## src/rtl/rv32i_types.sv

```systemverilog
// Shared types and line-geometry constants for the L2-side memory path.
package rv32i_types;

    localparam int LINE_WIDTH  = 256;
    localparam int OFFSET_BITS = 5;
    localparam int ADDR_WIDTH  = 32;

    // Clears the byte-offset bits so an address points at the start of its line.
    localparam logic [ADDR_WIDTH-1:0] LINE_ADDR_MASK =
        ~((ADDR_WIDTH'(1) << OFFSET_BITS) - ADDR_WIDTH'(1));

    typedef enum logic [1:0] {
        IDLE  = 2'd0,
        READ  = 2'd1,
        WRITE = 2'd2
    } arb_state_t;

endpackage

```

## src/rtl/ewb_mem_arbiter.sv

```systemverilog
// Arbitrates the single memory port between L2 line fills and eviction write-buffer drains,
// bounding how long fills may starve a non-empty EWB.
module ewb_mem_arbiter
    import rv32i_types::*;
#(
    parameter int STARVE_MAX = 4
) (
    input  logic                  clk,
    input  logic                  rst,

    input  logic                  l2_read_i,
    input  logic [ADDR_WIDTH-1:0] l2_addr_i,
    output logic [LINE_WIDTH-1:0] l2_rdata_o,
    output logic                  l2_resp_o,

    input  logic                  ewb_empty_i,
    input  logic                  ewb_full_i,
    input  logic [LINE_WIDTH-1:0] ewb_data_i,
    input  logic [ADDR_WIDTH-1:0] ewb_addr_i,
    output logic                  ewb_yumi_o,

    output logic                  mem_read_o,
    output logic                  mem_write_o,
    output logic [ADDR_WIDTH-1:0] mem_addr_o,
    output logic [LINE_WIDTH-1:0] mem_wdata_o,
    input  logic [LINE_WIDTH-1:0] mem_rdata_i,
    input  logic                  mem_resp_i
);

    localparam int CNT_W = $clog2(STARVE_MAX + 1);
    localparam logic [CNT_W-1:0] CNT_MAX = CNT_W'(STARVE_MAX);

    arb_state_t            state;
    arb_state_t            next_state;
    logic [CNT_W-1:0]      starve_cnt;
    logic [LINE_WIDTH-1:0] wb_data;
    logic [ADDR_WIDTH-1:0] wb_addr;

    logic                  read_grant;
    logic                  write_grant;
    logic                  idle_read;
    logic                  idle_write;

    // Fills win unless the EWB is full or has already waited STARVE_MAX fills.
    always_comb begin
        read_grant  = l2_read_i &
                      (ewb_empty_i | (~ewb_full_i & (starve_cnt < CNT_MAX)));
        write_grant = ~ewb_empty_i &
                      (~l2_read_i | ewb_full_i | (starve_cnt == CNT_MAX));
        idle_read   = (state == IDLE) & read_grant;
        idle_write  = (state == IDLE) & write_grant;
    end

    // NOTE: all state uses non-blocking assignments so every flop samples pre-edge values.
    always_ff @(posedge clk) begin
        if (!rst) begin
            state      <= IDLE;
            starve_cnt <= '0;
            // NOTE: wb_data/wb_addr are ordinary registers, not a RAM, so they clear with the rest.
            wb_data    <= '0;
            wb_addr    <= '0;
        end else begin
            state <= next_state;

            if (ewb_empty_i || idle_write) begin
                starve_cnt <= '0;
            end else if (idle_read && starve_cnt != CNT_MAX) begin
                starve_cnt <= starve_cnt + CNT_W'(1);
            end

            if (idle_write) begin
                wb_data <= ewb_data_i;
                wb_addr <= ewb_addr_i;
            end
        end
    end

    // Every op returns through IDLE so arbitration is re-evaluated per transfer.
    always_comb begin
        // NOTE: every output gets a default first, so no path can infer a latch.
        next_state  = state;
        l2_rdata_o  = '0;
        l2_resp_o   = 1'b0;
        ewb_yumi_o  = 1'b0;
        mem_read_o  = 1'b0;
        mem_write_o = 1'b0;
        mem_addr_o  = '0;
        mem_wdata_o = '0;

        if (rst) begin
            unique case (state)
                IDLE: begin
                    if (read_grant) begin
                        next_state = READ;
                    end else if (write_grant) begin
                        next_state = WRITE;
                        ewb_yumi_o = 1'b1;
                    end
                end
                READ: begin
                    mem_read_o = 1'b1;
                    mem_addr_o = l2_addr_i & LINE_ADDR_MASK;
                    if (mem_resp_i) begin
                        l2_resp_o  = 1'b1;
                        l2_rdata_o = mem_rdata_i;
                        next_state = IDLE;
                    end
                end
                WRITE: begin
                    mem_write_o = 1'b1;
                    mem_addr_o  = wb_addr;
                    mem_wdata_o = wb_data;
                    if (mem_resp_i) begin
                        next_state = IDLE;
                    end
                end
                default: begin
                    next_state = IDLE;
                end
            endcase
        end
    end

endmodule

```

## config.mk

```make
export PLATFORM = ihp-sg13g2
export DESIGN_NAME = ewb_mem_arbiter
export DESIGN_NICKNAME = d
export VERILOG_FILES = /design/src/rtl/rv32i_types.sv /design/src/rtl/ewb_mem_arbiter.sv
export SDC_FILE = /design/constraint.sdc
export NUM_CORES = 1
export LEC_CHECK = 0
export BUFFER_PORTS_ARGS = -buffer_cell sg13g2_buf_2
export CAP_MARGIN = 10
export CORE_AREA = 18 18 364 367
export CTS_CLUSTER_DIAMETER = 120
export DETAILED_ROUTE_END_ITERATION = 16
export DIE_AREA = 0 0 382 385
export PLACE_DENSITY = 0.51
export SETUP_SLACK_MARGIN = 0.4
export SLEW_MARGIN = 0
export SYNTH_ARGS = -nofsm -noshare
export SYNTH_HDL_FRONTEND = slang
export SYNTH_SLANG_ARGS = --single-unit
```

## constraint.sdc

```tcl
create_clock -name clk -period 1.4 [get_ports clk]
set_clock_uncertainty 0.05 [all_clocks]
set_input_delay 0.28 -clock clk [delete_from_list [all_inputs] [get_ports clk]]
set_output_delay 0.28 -clock clk [all_outputs]
set_load 0.01 [all_outputs]
```

## ihp-sg13g2_excerpts/config.mk

```make
# Excerpt of ihp-sg13g2/config.mk
# The design's config.mk overrides what is set with ?=.
export DONT_USE_CELLS += \
sg13g2_lgcp_1 \
sg13g2_sighold \
sg13g2_slgcp_1 \
sg13g2_dfrbp_2
export IO_PLACER_V ?= Metal2
export IO_PLACER_H ?= Metal3
export CORE_MARGIN ?= 17.5
export PLACE_DENSITY ?= 0.65
export MIN_ROUTING_LAYER    ?= Metal2
export MAX_ROUTING_LAYER    ?= Metal5
```

## ihp-sg13g2_excerpts/tech.lef

```lef
# Excerpt of ihp-sg13g2/lef/sg13g2_tech.lef
LAYER Metal1
  TYPE ROUTING ;
  DIRECTION HORIZONTAL ;
  PITCH 0.42 ;
  WIDTH 0.16 ;
END Metal1
LAYER Metal2
  TYPE ROUTING ;
  DIRECTION VERTICAL ;
  PITCH 0.48 ;
  WIDTH 0.20 ;
END Metal2
LAYER Metal3
  TYPE ROUTING ;
  DIRECTION HORIZONTAL ;
  PITCH 0.42 ;
  WIDTH 0.20 ;
END Metal3
LAYER Metal4
  TYPE ROUTING ;
  DIRECTION VERTICAL ;
  PITCH 0.48 ;
  WIDTH 0.20 ;
END Metal4
LAYER Metal5
  TYPE ROUTING ;
  DIRECTION HORIZONTAL ;
  PITCH 0.42 ;
  WIDTH 0.20 ;
END Metal5
# Excerpt of ihp-sg13g2/lef/sg13g2_stdcell.lef
SITE CoreSite
  CLASS CORE ;
  SIZE 0.48 BY 3.78 ;
END CoreSite
```

## ihp-sg13g2_excerpts/setRC.tcl

```tcl
# Excerpt of ihp-sg13g2/setRC.tcl
# kohm/um and pF/um, for estimates until the routed wires are extracted.
set_layer_rc -layer Metal2 -resistance 2.53519E-03 -capacitance 1.69121E-04
set_layer_rc -layer Metal3 -resistance 1.54329E-03 -capacitance 1.82832E-04
set_layer_rc -layer Metal4 -resistance 6.31424E-04 -capacitance 1.66454E-04
set_layer_rc -layer Metal5 -resistance 6.84051E-04 -capacitance 8.57431E-05
set_wire_rc -signal -resistance 2.07259E-03 -capacitance 1.73072E-04
set_wire_rc -clock -resistance 2.48603E-03 -capacitance 1.44812E-04
```

## ihp-sg13g2_excerpts/cells.lib

```liberty
/* Parts of the Liberty data used for synthesis and timing (excerpt, values as in the source).
   Cells: for some kinds of gate, the type with the most instances after synthesis (run 1). Some
   cells of the worst setup path after synthesis (run 1) are included. Delay tables are given for
   some arcs of that path. Other cells, attributes and tables are omitted. */
/* ihp-sg13g2/lib/sg13g2_stdcell_typ_1p20V_25C.lib */
library (sg13g2_stdcell_typ_1p20V_25C) {
  delay_model : table_lookup;
  capacitive_load_unit (1,pf);
  leakage_power_unit : "1pW";
  time_unit : "1ns";
  voltage_unit : "1V";
  nom_temperature : 25;
  nom_voltage : 1.2;
  operating_conditions (sg13g2_stdcell_typ_1p20V_25C) {
    process : 1;
    temperature : 25;
    voltage : 1.2;
  }
  lu_table_template (TIMING_DELAY_7x7ds1) {
    variable_1 : input_net_transition;
    variable_2 : total_output_net_capacitance;
  }
  cell (sg13g2_a22oi_1) {
    area : 10.8486;
    cell_leakage_power : 138.865;
    pin (Y) {
      direction : "output";
      function : "!((A1*A2)+(B1*B2))";
      max_capacitance : 0.3;
    }
    pin (A1) {
      direction : "input";
      capacitance : 0.00310361;
    }
    pin (A2) {
      direction : "input";
      capacitance : 0.00309569;
    }
    pin (B1) {
      direction : "input";
      capacitance : 0.00303787;
    }
    pin (B2) {
      direction : "input";
      capacitance : 0.00301539;
    }
  }
  cell (sg13g2_and2_1) {
    area : 9.072;
    cell_leakage_power : 137.61;
    pin (X) {
      direction : "output";
      function : "(A*B)";
      max_capacitance : 0.3;
      timing () {
        related_pin : "B";
        timing_sense : positive_unate;
        timing_type : combinational;
        cell_rise (TIMING_DELAY_7x7ds1) {
          index_1 ("0.0186, 0.0966, 0.174, 0.3294, 0.6408, 1.263, 2.5074");
          index_2 ("0.001, 0.0234, 0.039, 0.0648, 0.108, 0.18, 0.3");
          values ( \
            "0.0708644, 0.139707, 0.183297, 0.254913, 0.374553, 0.573992, 0.906072", \
            "0.101782, 0.171414, 0.21506, 0.286705, 0.406499, 0.60576, 0.938076", \
            "0.12286, 0.19369, 0.237393, 0.309169, 0.428788, 0.628273, 0.960245", \
            "0.153264, 0.226618, 0.270243, 0.341977, 0.461873, 0.661303, 0.993491", \
            "0.194895, 0.275986, 0.319144, 0.390797, 0.510158, 0.709518, 1.04161", \
            "0.249501, 0.343695, 0.388548, 0.460117, 0.57928, 0.778562, 1.11102", \
            "0.321032, 0.436225, 0.485923, 0.559083, 0.679413, 0.879465, 1.2122" \
          );
        }
      }
    }
    pin (A) {
      direction : "input";
      capacitance : 0.00254256;
    }
    pin (B) {
      direction : "input";
      capacitance : 0.00253612;
    }
  }
  cell (sg13g2_buf_8) {
    area : 23.5872;
    pin (X) {
      direction : "output";
      function : "A";
      max_capacitance : 2.4;
      timing () {
        related_pin : "A";
        timing_sense : positive_unate;
        timing_type : combinational;
        cell_rise (TIMING_DELAY_7x7ds1) {
          index_1 ("0.0186, 0.0966, 0.174, 0.3294, 0.6408, 1.263, 2.5074");
          index_2 ("0.001, 0.1872, 0.312, 0.5184, 0.864, 1.44, 2.4");
          values ( \
            "0.0558704, 0.128711, 0.172578, 0.244419, 0.365035, 0.565099, 0.898737", \
            "0.0936785, 0.167695, 0.211413, 0.283443, 0.403843, 0.604508, 0.938082", \
            "0.118276, 0.194256, 0.23788, 0.309986, 0.430223, 0.630608, 0.964049", \
            "0.153844, 0.234287, 0.277558, 0.348997, 0.468887, 0.668695, 1.00243", \
            "0.202884, 0.292883, 0.335451, 0.406911, 0.526009, 0.725633, 1.05896", \
            "0.269509, 0.377137, 0.419155, 0.489546, 0.608051, 0.806617, 1.13888", \
            "0.359444, 0.487487, 0.536873, 0.606497, 0.725066, 0.923544, 1.25452" \
          );
        }
      }
    }
    pin (A) {
      direction : "input";
      capacitance : 0.00856578;
    }
  }
  cell (sg13g2_inv_1) {
    area : 5.4432;
    cell_leakage_power : 63.0032;
    pin (Y) {
      direction : "output";
      function : "!(A)";
      max_capacitance : 0.3;
      timing () {
        related_pin : "A";
        timing_sense : negative_unate;
        timing_type : combinational;
        cell_fall (TIMING_DELAY_7x7ds1) {
          index_1 ("0.0186, 0.0966, 0.174, 0.3294, 0.6408, 1.263, 2.5074");
          index_2 ("0.001, 0.0234, 0.039, 0.0648, 0.108, 0.18, 0.3");
          values ( \
            "0.0198838, 0.0721482, 0.106608, 0.163526, 0.258838, 0.417664, 0.68239", \
            "0.0396842, 0.11785, 0.155482, 0.21366, 0.309006, 0.467732, 0.732414", \
            "0.0504068, 0.151895, 0.196172, 0.259858, 0.357974, 0.517016, 0.781368", \
            "0.0639681, 0.20284, 0.259958, 0.33725, 0.447722, 0.613551, 0.87889", \
            "0.0825663, 0.278092, 0.355484, 0.457674, 0.59548, 0.788178, 1.07181", \
            "0.10692, 0.382434, 0.493138, 0.633677, 0.820791, 1.06594, 1.40599", \
            "0.138582, 0.518518, 0.678865, 0.883179, 1.1421, 1.4823, 1.92415" \
          );
        }
      }
    }
    pin (A) {
      direction : "input";
      capacitance : 0.00286745;
    }
  }
}
```

### Word-level counts from Yosys, hierarchy flattened

Cells that the tools add are included.

| cells by class | value |
|---|---|
| add/sub/neg operators | 1 |
| magnitude comparators | 1 |
| eq/ne operators | 6 |
| muxes and demuxes | 22 |
| bitwise gates (word level) | 12 |
| reduce and logical (&&, ||, !) cells | 6 |

Operators with widths:

| operator | number |
|---|---|
| two-way mux 256 bit | 5 |
| case mux 32 bit (2 select lines) | 1 |
| two-way mux 32 bit | 1 |
| two-way mux 1 bit | 11 |
| two-way mux 2 bit | 3 |
| != test 3 bit, second input constant | 2 |
| bitwise AND 1 bit | 5 |
| NOT 1 bit | 4 |
| case mux 2 bit (2 select lines) | 1 |
| OR reduction 2 bit | 2 |
| adder 3 x 1 -> 3 bit, second input constant | 1 |
| equality test 3 bit, second input constant | 1 |
| < comparator 3 bit, second input constant | 1 |
| bitwise OR 1 bit | 3 |
| equality test 2 x 1 -> 1 bit, second input constant | 1 |
| equality test 2 bit, second input constant | 1 |
| logical NOT 2 bit | 1 |
| != test 2 x 1 -> 1 bit, second input constant | 1 |
| AND reduction 2 bit | 1 |
| logical AND 1 bit | 1 |
| logical OR 1 bit | 1 |

| storage, ports and cells | value |
|---|---|
| bits in registers | 293 |
| word-level logic and storage cells | 52 |

### Depth between registers and ports, before layout

Gate-level depths: netlist (run 1).

| logic depth | value |
|---|---|
| depth in word-level cells | 8 |
| depth in mapped cells | 9 |

### Least setup slack after synthesis (run 1)

OpenSTA, ideal clock, no wires.

| path | value |
|---|---|
| path kind | input-to-output |
| from | input rst |
| to | output l2_rdata_o[100] |
| arrival | 0.974 ns |
| slack | 0.096 ns |
| stages on the path | 8 |
| buffers on the path | 3 |
| path through | inv_1 -> nor2_1 -> and2_1 -> and2_1 -> buf_2 -> buf_8 -> buf_8 -> and2_1 |

| between the ends | value |
|---|---|
| word-level cells in the longest chain between the ends | 1 |

RTL lines:

| item | RTL line | text |
|---|---|---|
| start, declared | ewb_mem_arbiter.sv:9 | `input logic rst,` |
| two-way mux 256 bit | ewb_mem_arbiter.sv:90 | `if (rst) begin` |
| end, declared | ewb_mem_arbiter.sv:13 | `output logic [LINE_WIDTH-1:0] l2_rdata_o,` |

Every way passes these cells.

### Final worst setup path (run 1)

| path | value |
|---|---|
| from | register state[1] |
| to | register state[0] |

| between the ends | value |
|---|---|
| word-level cells in the longest chain between the ends | 4 |
| elaborated cells between the ends (all ways) | 8 |
| classes of those cells | eq/ne (4); mux (1); reduce/logical (3) |

RTL lines:

| item | RTL line | text |
|---|---|---|
| start, declared | ewb_mem_arbiter.sv:33 | `arb_state_t state;` |
| start signal, assigned | ewb_mem_arbiter.sv:63 | `state <= next_state;` |
| equality test 2 bit or equality test 2 x 1 -> 1 bit (tied branches) | ewb_mem_arbiter.sv:91 | `unique case (state)` |
| OR reduction 2 bit (no source line) | -- |  |
| != test 2 x 1 -> 1 bit (no source line) | -- |  |
| AND reduction 2 bit (no source line) | -- |  |

Several ways; a longest one is shown, not always the timed one.
A chain may end at the register's enable or synchronous reset.

### Use of the excerpt's cells after synthesis (run 1)

Instances and area:

| library cell | number | area (um^2) |
|---|---|---|
| and2_1 | 520 | 4717.4 |
| inv_1 | 319 | 1736.4 |
| a22oi_1 | 316 | 3428.2 |
| buf_8 | 50 | 1179.4 |
| types not in the excerpt (19) | 401 | 16211.7 |
| total | 1606 | 27273.0 |

### Worst setup path after synthesis (run 1), arc by arc

OpenSTA, ideal clock, no wires.

| launch | value |
|---|---|
| path kind | input-to-output |
| arrival at the input port | 0.2800 ns |

Arcs:

| library cell | timing arc | transitions | input slew (ns) | fanout | load (pF) | arc delay (ns) |
|---|---|---|---|---|---|---|
| inv_1 | A->Y | rise->fall | 0.0000 | 4 | 0.0111 | 0.0359 |
| nor2_1 | B->Y | fall->rise | 0.0360 | 2 | 0.0049 | 0.0640 |
| and2_1 | B->X | rise->rise | 0.0618 | 2 | 0.0052 | 0.1011 |
| and2_1 | B->X | rise->rise | 0.0366 | 1 | 0.0027 | 0.0831 |
| buf_2 | A->X | rise->rise | 0.0256 | 5 | 0.0314 | 0.1061 |
| buf_8 | A->X | rise->rise | 0.0744 | 10 | 0.0871 | 0.1170 |
| buf_8 | A->X | rise->rise | 0.0577 | 10 | 0.0259 | 0.0846 |
| and2_1 | B->X | rise->rise | 0.0281 | 1 | 0.0100 | 0.1023 |

| at the end point | value |
|---|---|
| arrival | 0.9742 ns |
| data required time | 1.0700 ns |
| slack | 0.0958 ns |

==> results.yml, run 1 <==
placement:
  gp_congestion: 0.833
  hpwl_um: 125000
  place_area_um2: 40500
  portBuffers: 1124
clock_network:
  cts.clk_slew.worst_paths_ns: 0.02
  insertion_delay_ns: 0.28
  cts_max_level: 3
  cts_tree: "built"
  hold_buffers: 0
  root_buffer: "buf_16"
  cts_sinks: 293
  cts_buffers: 48
  clk_path_buf_depth: 3
sta:
  rsz0062_at_grt: "yes"
  tightest_slew_ns: 0.237
  setup_viol: 549
  drv_fanout: 0
  finalCritPeriodShare_pct: 138
  drv_slew: 0
  maxSlewHeadroom_pct: 90.6
  layout_min_cycle_time_ns: 1.93
  final_hold_viol_count: 0
  fmax_ghz: 0.518
  layout_setup_ws_ns: -0.531
logic_synthesis:
  synthDistinctLibCells: 23
  seq_area_frac_synth_pct: 52.6
  synth.avg_cell_area_um2: 17.0
  ys.warnings.count: 1
  syn_inst: 1606
  ys_ff_latch: 293
  syn_area_um2: 27300
die:
  core_um2: 120000
  dieArea_um2: 147000
  die_x_um: 382
  start_util_pct: 22.7
  pin_count: 1130
  tapCellCount: 0
  num_rows: 92
  die_h_um: 385
cells_and_area:
  layout_commonest_cell: "buf_2"
  area_growth_pct: 65.1
  fillers: 7881
  drive_above_1_share_pct: 43.6
  final_util_pct: 37.5
  final_cell_area_um2: 45100
  layout_common_cells: "1141 x buf_2, 494 x and2_1, 321 x inv_1, 316 x a22oi_1"
  nets: 3813
pwr:
  leakagePower_nw: 5040
  vdd_drop_max_mv: 9.25
  pwr_density_cell_nw_per_um2: 505
worst_setup_path:
  worst_setup_path_start_kind: "flip-flop"
  endpoint_kind: "flip-flop"
  crit_type: "reg2reg"
  required_ns: 1.50
  cp_data_arrival_time_ns: 2.03
  worstPathMaxFanout: 2
global_route:
  metal3_usage_pct: 21.6
  antenna_found_initial: 10
  grt_first_pass_wirelength_um: 178000
  metal2_usage_pct: 24.0
  grtUsageTotal_pct: 11.7
  grt_remaining_overflow: 0
  grt_start_max_net_pins: 9
  busiest_layer: "Metal2"
  use_metal4_pct: 0.223
  grt_pass1_vias: 17500
hold_path:
  hold_path_class: "in2reg"
job:
  maxCapViolations: 0
route:
  first_iter_violations: 1056
  postRouteAntennaNets: 0
  wire_per_inst_um: 43.2
  drc: 0
  viasPerCell: 5.21
  routed-via-count: 16900
  wirelength_um: 140000
  drt_first_pass_iters: 5
outcome:
  status: "finished, violations left"
  failed_checks: "negative setup slack"
flip-flops by register name (all words and copies together) (netlist names):
name / flops
starve_cnt: 3
state: 2
wb_addr: 32
wb_data: 256
Yosys cell counts, drive strengths merged:
cell    count  share of area (%)
inv       319                6.4
dfrbpq    293                 53
tiehi       1              0.027
buf       130                 10
nor2        6               0.17
and3        1              0.047
a21o        2               0.10
a21oi       2              0.067
nand2b      1              0.033
o21ai       2              0.067
or2         1              0.033
a22oi     316                 13
nor3        4               0.13
and2      520                 17
xnor2       2               0.11
nor4        2              0.080
nor2b       4               0.13
routing by layer:
metal | share of wire, % | routed length (um)
Metal2 | 45 | 62800
Metal3 | 50 | 69900
Metal4 | 2.3 | 3200
Metal5 | 3.0 | 4160
metrics by stage:
stage	hold slack, ns	setup TNS, ns	std cells	total power [mW]	setup slack (ns)
6_report	0.145	-121.28	3241	22.7	-0.531
5_1_grt	0.0580	-217.02	3241	23.4	-0.660
4_1_cts	0.0672	-140.91	3230	22.7	-0.338
3_5_place_dp	0.240	-95.87	3145	14.5	-0.375
3_3_place_gp	0.236	-78.44	3139	14.5	-0.241
2_1_floorplan	0.226	0	1898	13.4	0.202
layout make-up:
cell class / instances / area [um^2] / area share [%]
timing repair buffer: 1413 / 16000 / 35.5
sequential: 293 / 14400 / 31.9
multi-input combinational: 863 / 8470 / 18.8
clock buffer: 53 / 2340 / 5.19
tie: 293 / 2130 / 4.72
inverter: 319 / 1750 / 3.88
clock inverter: 4 / 23.6 / 0.0524
antenna: 3 / 16.3 / 0.0362
power breakdown:
group / total, mW / switching, mW / internal, mW
Clock: 8.15 / 2.79 / 5.36
Sequential: 12.2 / 0.208 / 12.0
Combinational: 2.34 / 1.12 / 1.22
worst max-delay path: stages, from the launching register on:
cell and delay [ns]:
dfrbpq_1 0.18, nor2_2 0.06, buf_1 0.07, buf_1 0.07, buf_1 0.07, buf_1 0.06, buf_1 0.07, buf_1 0.07
buf_1 0.06, buf_1 0.06, buf_1 0.06, buf_1 0.07, buf_1 0.08, buf_1 0.07, buf_1 0.06, buf_1 0.06
buf_1 0.06, buf_1 0.07, buf_1 0.06, buf_1 0.06, buf_2 0.07, buf_1 0.06, buf_1 0.06, buf_1 0.06
nor2b_1 0.08
final timing paths:
path | from | to | slack [ns] | cells after the start
worst max register to register | state[1] | state[0] | -0.53 | 24
worst min register to register | wb_data[251] | wb_data[251] | 0.25 | 2
worst min-delay path | ewb_addr_i[9] | wb_addr[9] | 0.14 | 3
worst max-delay path | state[1] | state[0] | -0.53 | 24
cell families after synthesis:
logic type	share of synthesized area (%)
AND/OR/NAND/NOR	17.9
XOR/XNOR	0.106
AO/OA/AOI/OAI	12.8
flip-flops	52.6
other	0.0266
buffers and inverters	16.5
timing repair:
| action | in CTS | in global routing |
|---|---|---|
| setup endpoints to repair | 837 | 840 |
| pin swaps | 5 | 13 |
| setup buffers | 28 | 8 |
| gates resized for setup | 76 | 110 |
Note: power is estimated with default switching activity, not from simulation.
==> run 2: changes to the inputs <==
--- a/config.mk
+++ b/config.mk
@@ -8,9 +8,11 @@
 export BUFFER_PORTS_ARGS = -buffer_cell sg13g2_buf_2
 export CAP_MARGIN = 10
 export CORE_AREA = 18 18 364 367
+export CTS_BUF_LIST = sg13g2_buf_16
 export CTS_CLUSTER_DIAMETER = 120
 export DETAILED_ROUTE_END_ITERATION = 16
 export DIE_AREA = 0 0 382 385
+export HOLD_SLACK_MARGIN = 0.15
 export PLACE_DENSITY = 0.51
 export SETUP_SLACK_MARGIN = 0.4
 export SLEW_MARGIN = 0
==> results.yml, run 2 (same netlist as run 1, synthesis figures left out) <==
global_route:
  grt_remaining_overflow: 0
  grt_pass1_vias: 18900
  grtUsageTotal_pct: 12.0
  antenna_found_initial: 10
  grt_start_max_net_pins: 9
  grt_first_pass_wirelength_um: 185000
sta:
  rsz0062_at_grt: "yes"
  final_hold_viol_count: 0
  drv_fanout: 0
  finalHoldWorstSlack_ns: 0.204
  layout_setup_ws_ns: -0.512
  setup_viol: 549
  finalCritPeriodShare_pct: 137
  fin_tns_setup_ns: -122.55
  maxSlewHeadroom_pct: 90.6
  tightest_slew_ns: 0.237
  fmax_ghz: 0.523
  drv_slew: 0
  layout_min_cycle_time_ns: 1.91
placement:
  gp_congestion: 0.833
  placed_cells: 3145
  hpwl_um: 125000
  portBuffers: 1124
route:
  wire_per_inst_um: 40.7
  first_iter_violations: 1317
  routed-via-count: 18200
  viasPerCell: 5.16
  postRouteAntennaNets: 0
  wirelength_um: 144000
  drc: 0
  drt_first_pass_iters: 5
outcome:
  status: "finished, violations left"
  failed_checks: "negative setup slack"
clock_network:
  cts_tree: "built"
  cts_max_level: 3
  cts_sinks: 293
  root_buffer: "buf_16"
  insertion_delay_ns: 0.27
  cts_buffers: 48
  cts.clk_slew.worst_paths_ns: 0.02
  clk_path_buf_depth: 3
cells_and_area:
  layout_common_cells: "1148 x buf_2, 495 x and2_1, 321 x inv_1, 316 x a22oi_1"
  top_register: "wb_data"
  largest_reg_flops: 256
  final_util_pct: 41.4
  area_growth_pct: 82.2
  drive_above_1_share_pct: 40.1
  final_cells: 3530
  layout_commonest_cell: "buf_2"
  top_regs: "wb_data: 256 flops, wb_addr: 32 flops, starve_cnt: 3 flops"
  nets: 4102
pwr:
  pwr_density_cell_nw_per_um2: 466
  leakagePower_nw: 4870
  vdd_drop_max_mv: 7.82
worst_setup_path:
  endpoint_kind: "flip-flop"
  critPathBufInv: 22
  cp_data_arrival_time_ns: 2.01
  crit_type: "reg2reg"
  critPathMaxStageDelay_ns: 0.18
  required_ns: 1.50
  crit_top_cell: "buf_1"
  worst_path_dominant_cell_family: "buffers and inverters"
  cp_slowest_cell: "dfrbpq_1"
  r2r_slack_ns: -0.51
  worst_setup_path_start_kind: "flip-flop"
  crit_chain: "nor2_2, buf_1, buf_1, buf_1, buf_1, buf_1, buf_1, buf_1, buf_1, buf_1, buf_1, buf_1, buf_1, buf_1, buf_1, buf_1, buf_1, buf_1, buf_1, buf_2, buf_1, buf_1, buf_1, nor2b_1"
  worstPathMaxFanout: 2
die:
  core_um2: 120000
  start_util_pct: 22.7
  die_x_um: 382
  pin_count: 1130
  tapCellCount: 0
  dieArea_um2: 147000
  num_rows: 92
  die_h_um: 385
hold_path:
  hold_path_class: "in2reg"
job:
  maxCapViolations: 0
==> run 2: area by class of cell <==
class,count,area (um^2)
tie,293,2130
clock inverter,7,56.2
antenna,3,16.3
sequential,293,14400
fill,7516,70500
timing repair buffer,1702,20700
clock buffer,50,2270
inverter,319,1750
multi-input combinational,863,8470
==> run 2: metal layers <==
metal,part of all wire [%],GRT usage (%),routed length (um)
Metal2,45,24.7,64100
Metal3,49,21.7,71100
Metal5,2.5,1.25,3600
Metal4,3.4,0.607,4900
==> run 2: worst reg2reg max path, stage by stage, from the launching register on <==
cell,delay [ns]
dfrbpq_1,0.18
nor2_2,0.06
buf_1,0.07
buf_1,0.07
buf_1,0.07
buf_1,0.06
buf_1,0.07
buf_1,0.07
buf_1,0.06
buf_1,0.07
buf_1,0.06
buf_1,0.07
buf_1,0.07
buf_1,0.06
buf_1,0.06
buf_1,0.06
buf_1,0.06
buf_1,0.06
buf_1,0.06
buf_1,0.06
buf_2,0.07
buf_1,0.06
buf_1,0.06
buf_1,0.06
nor2b_1,0.08
==> run 2: final timing paths <==
| check | end | startpoint | depth (start not counted) |
|---|---|---|---|
| setup / recovery | state[0] | state[1] | 24 |
| hold / removal | wb_data[163] | ewb_data_i[163] | 3 |
| setup reg to reg | state[0] | state[1] | 24 |
| hold reg to reg | wb_data[47] | wb_data[47] | 2 |
==> run 2: repair_timing <==
item	4_1_cts	5_1_grt
gates resized for setup	76	106
hold endpoints to repair	287	0
setup buffers	28	10
pin swaps	5	12
setup endpoints to repair	837	839
hold buffers	287	0
==> run 2: where the power goes <==
| group | total, mW | internal [mW] | switching (mW) |
|---|---|---|---|
| logic | 2.91 | 1.65 | 1.26 |
| registers | 12.3 | 12.0 | 0.211 |
| clock network | 8.00 | 5.23 | 2.77 |
| total | 23.2 | 18.9 | 4.24 |
==> run 2: per-stage QoR <==
step                      power, mW  worst slack, ns  area [um^2]
after floorplan                13.4            0.202        30500
after global placement         14.5           -0.241        40400
after detailed placement       14.5           -0.375        40500
after CTS                      23.1           -0.338        48300
after global routing           23.8           -0.660        49700
final                          23.2           -0.512        49700
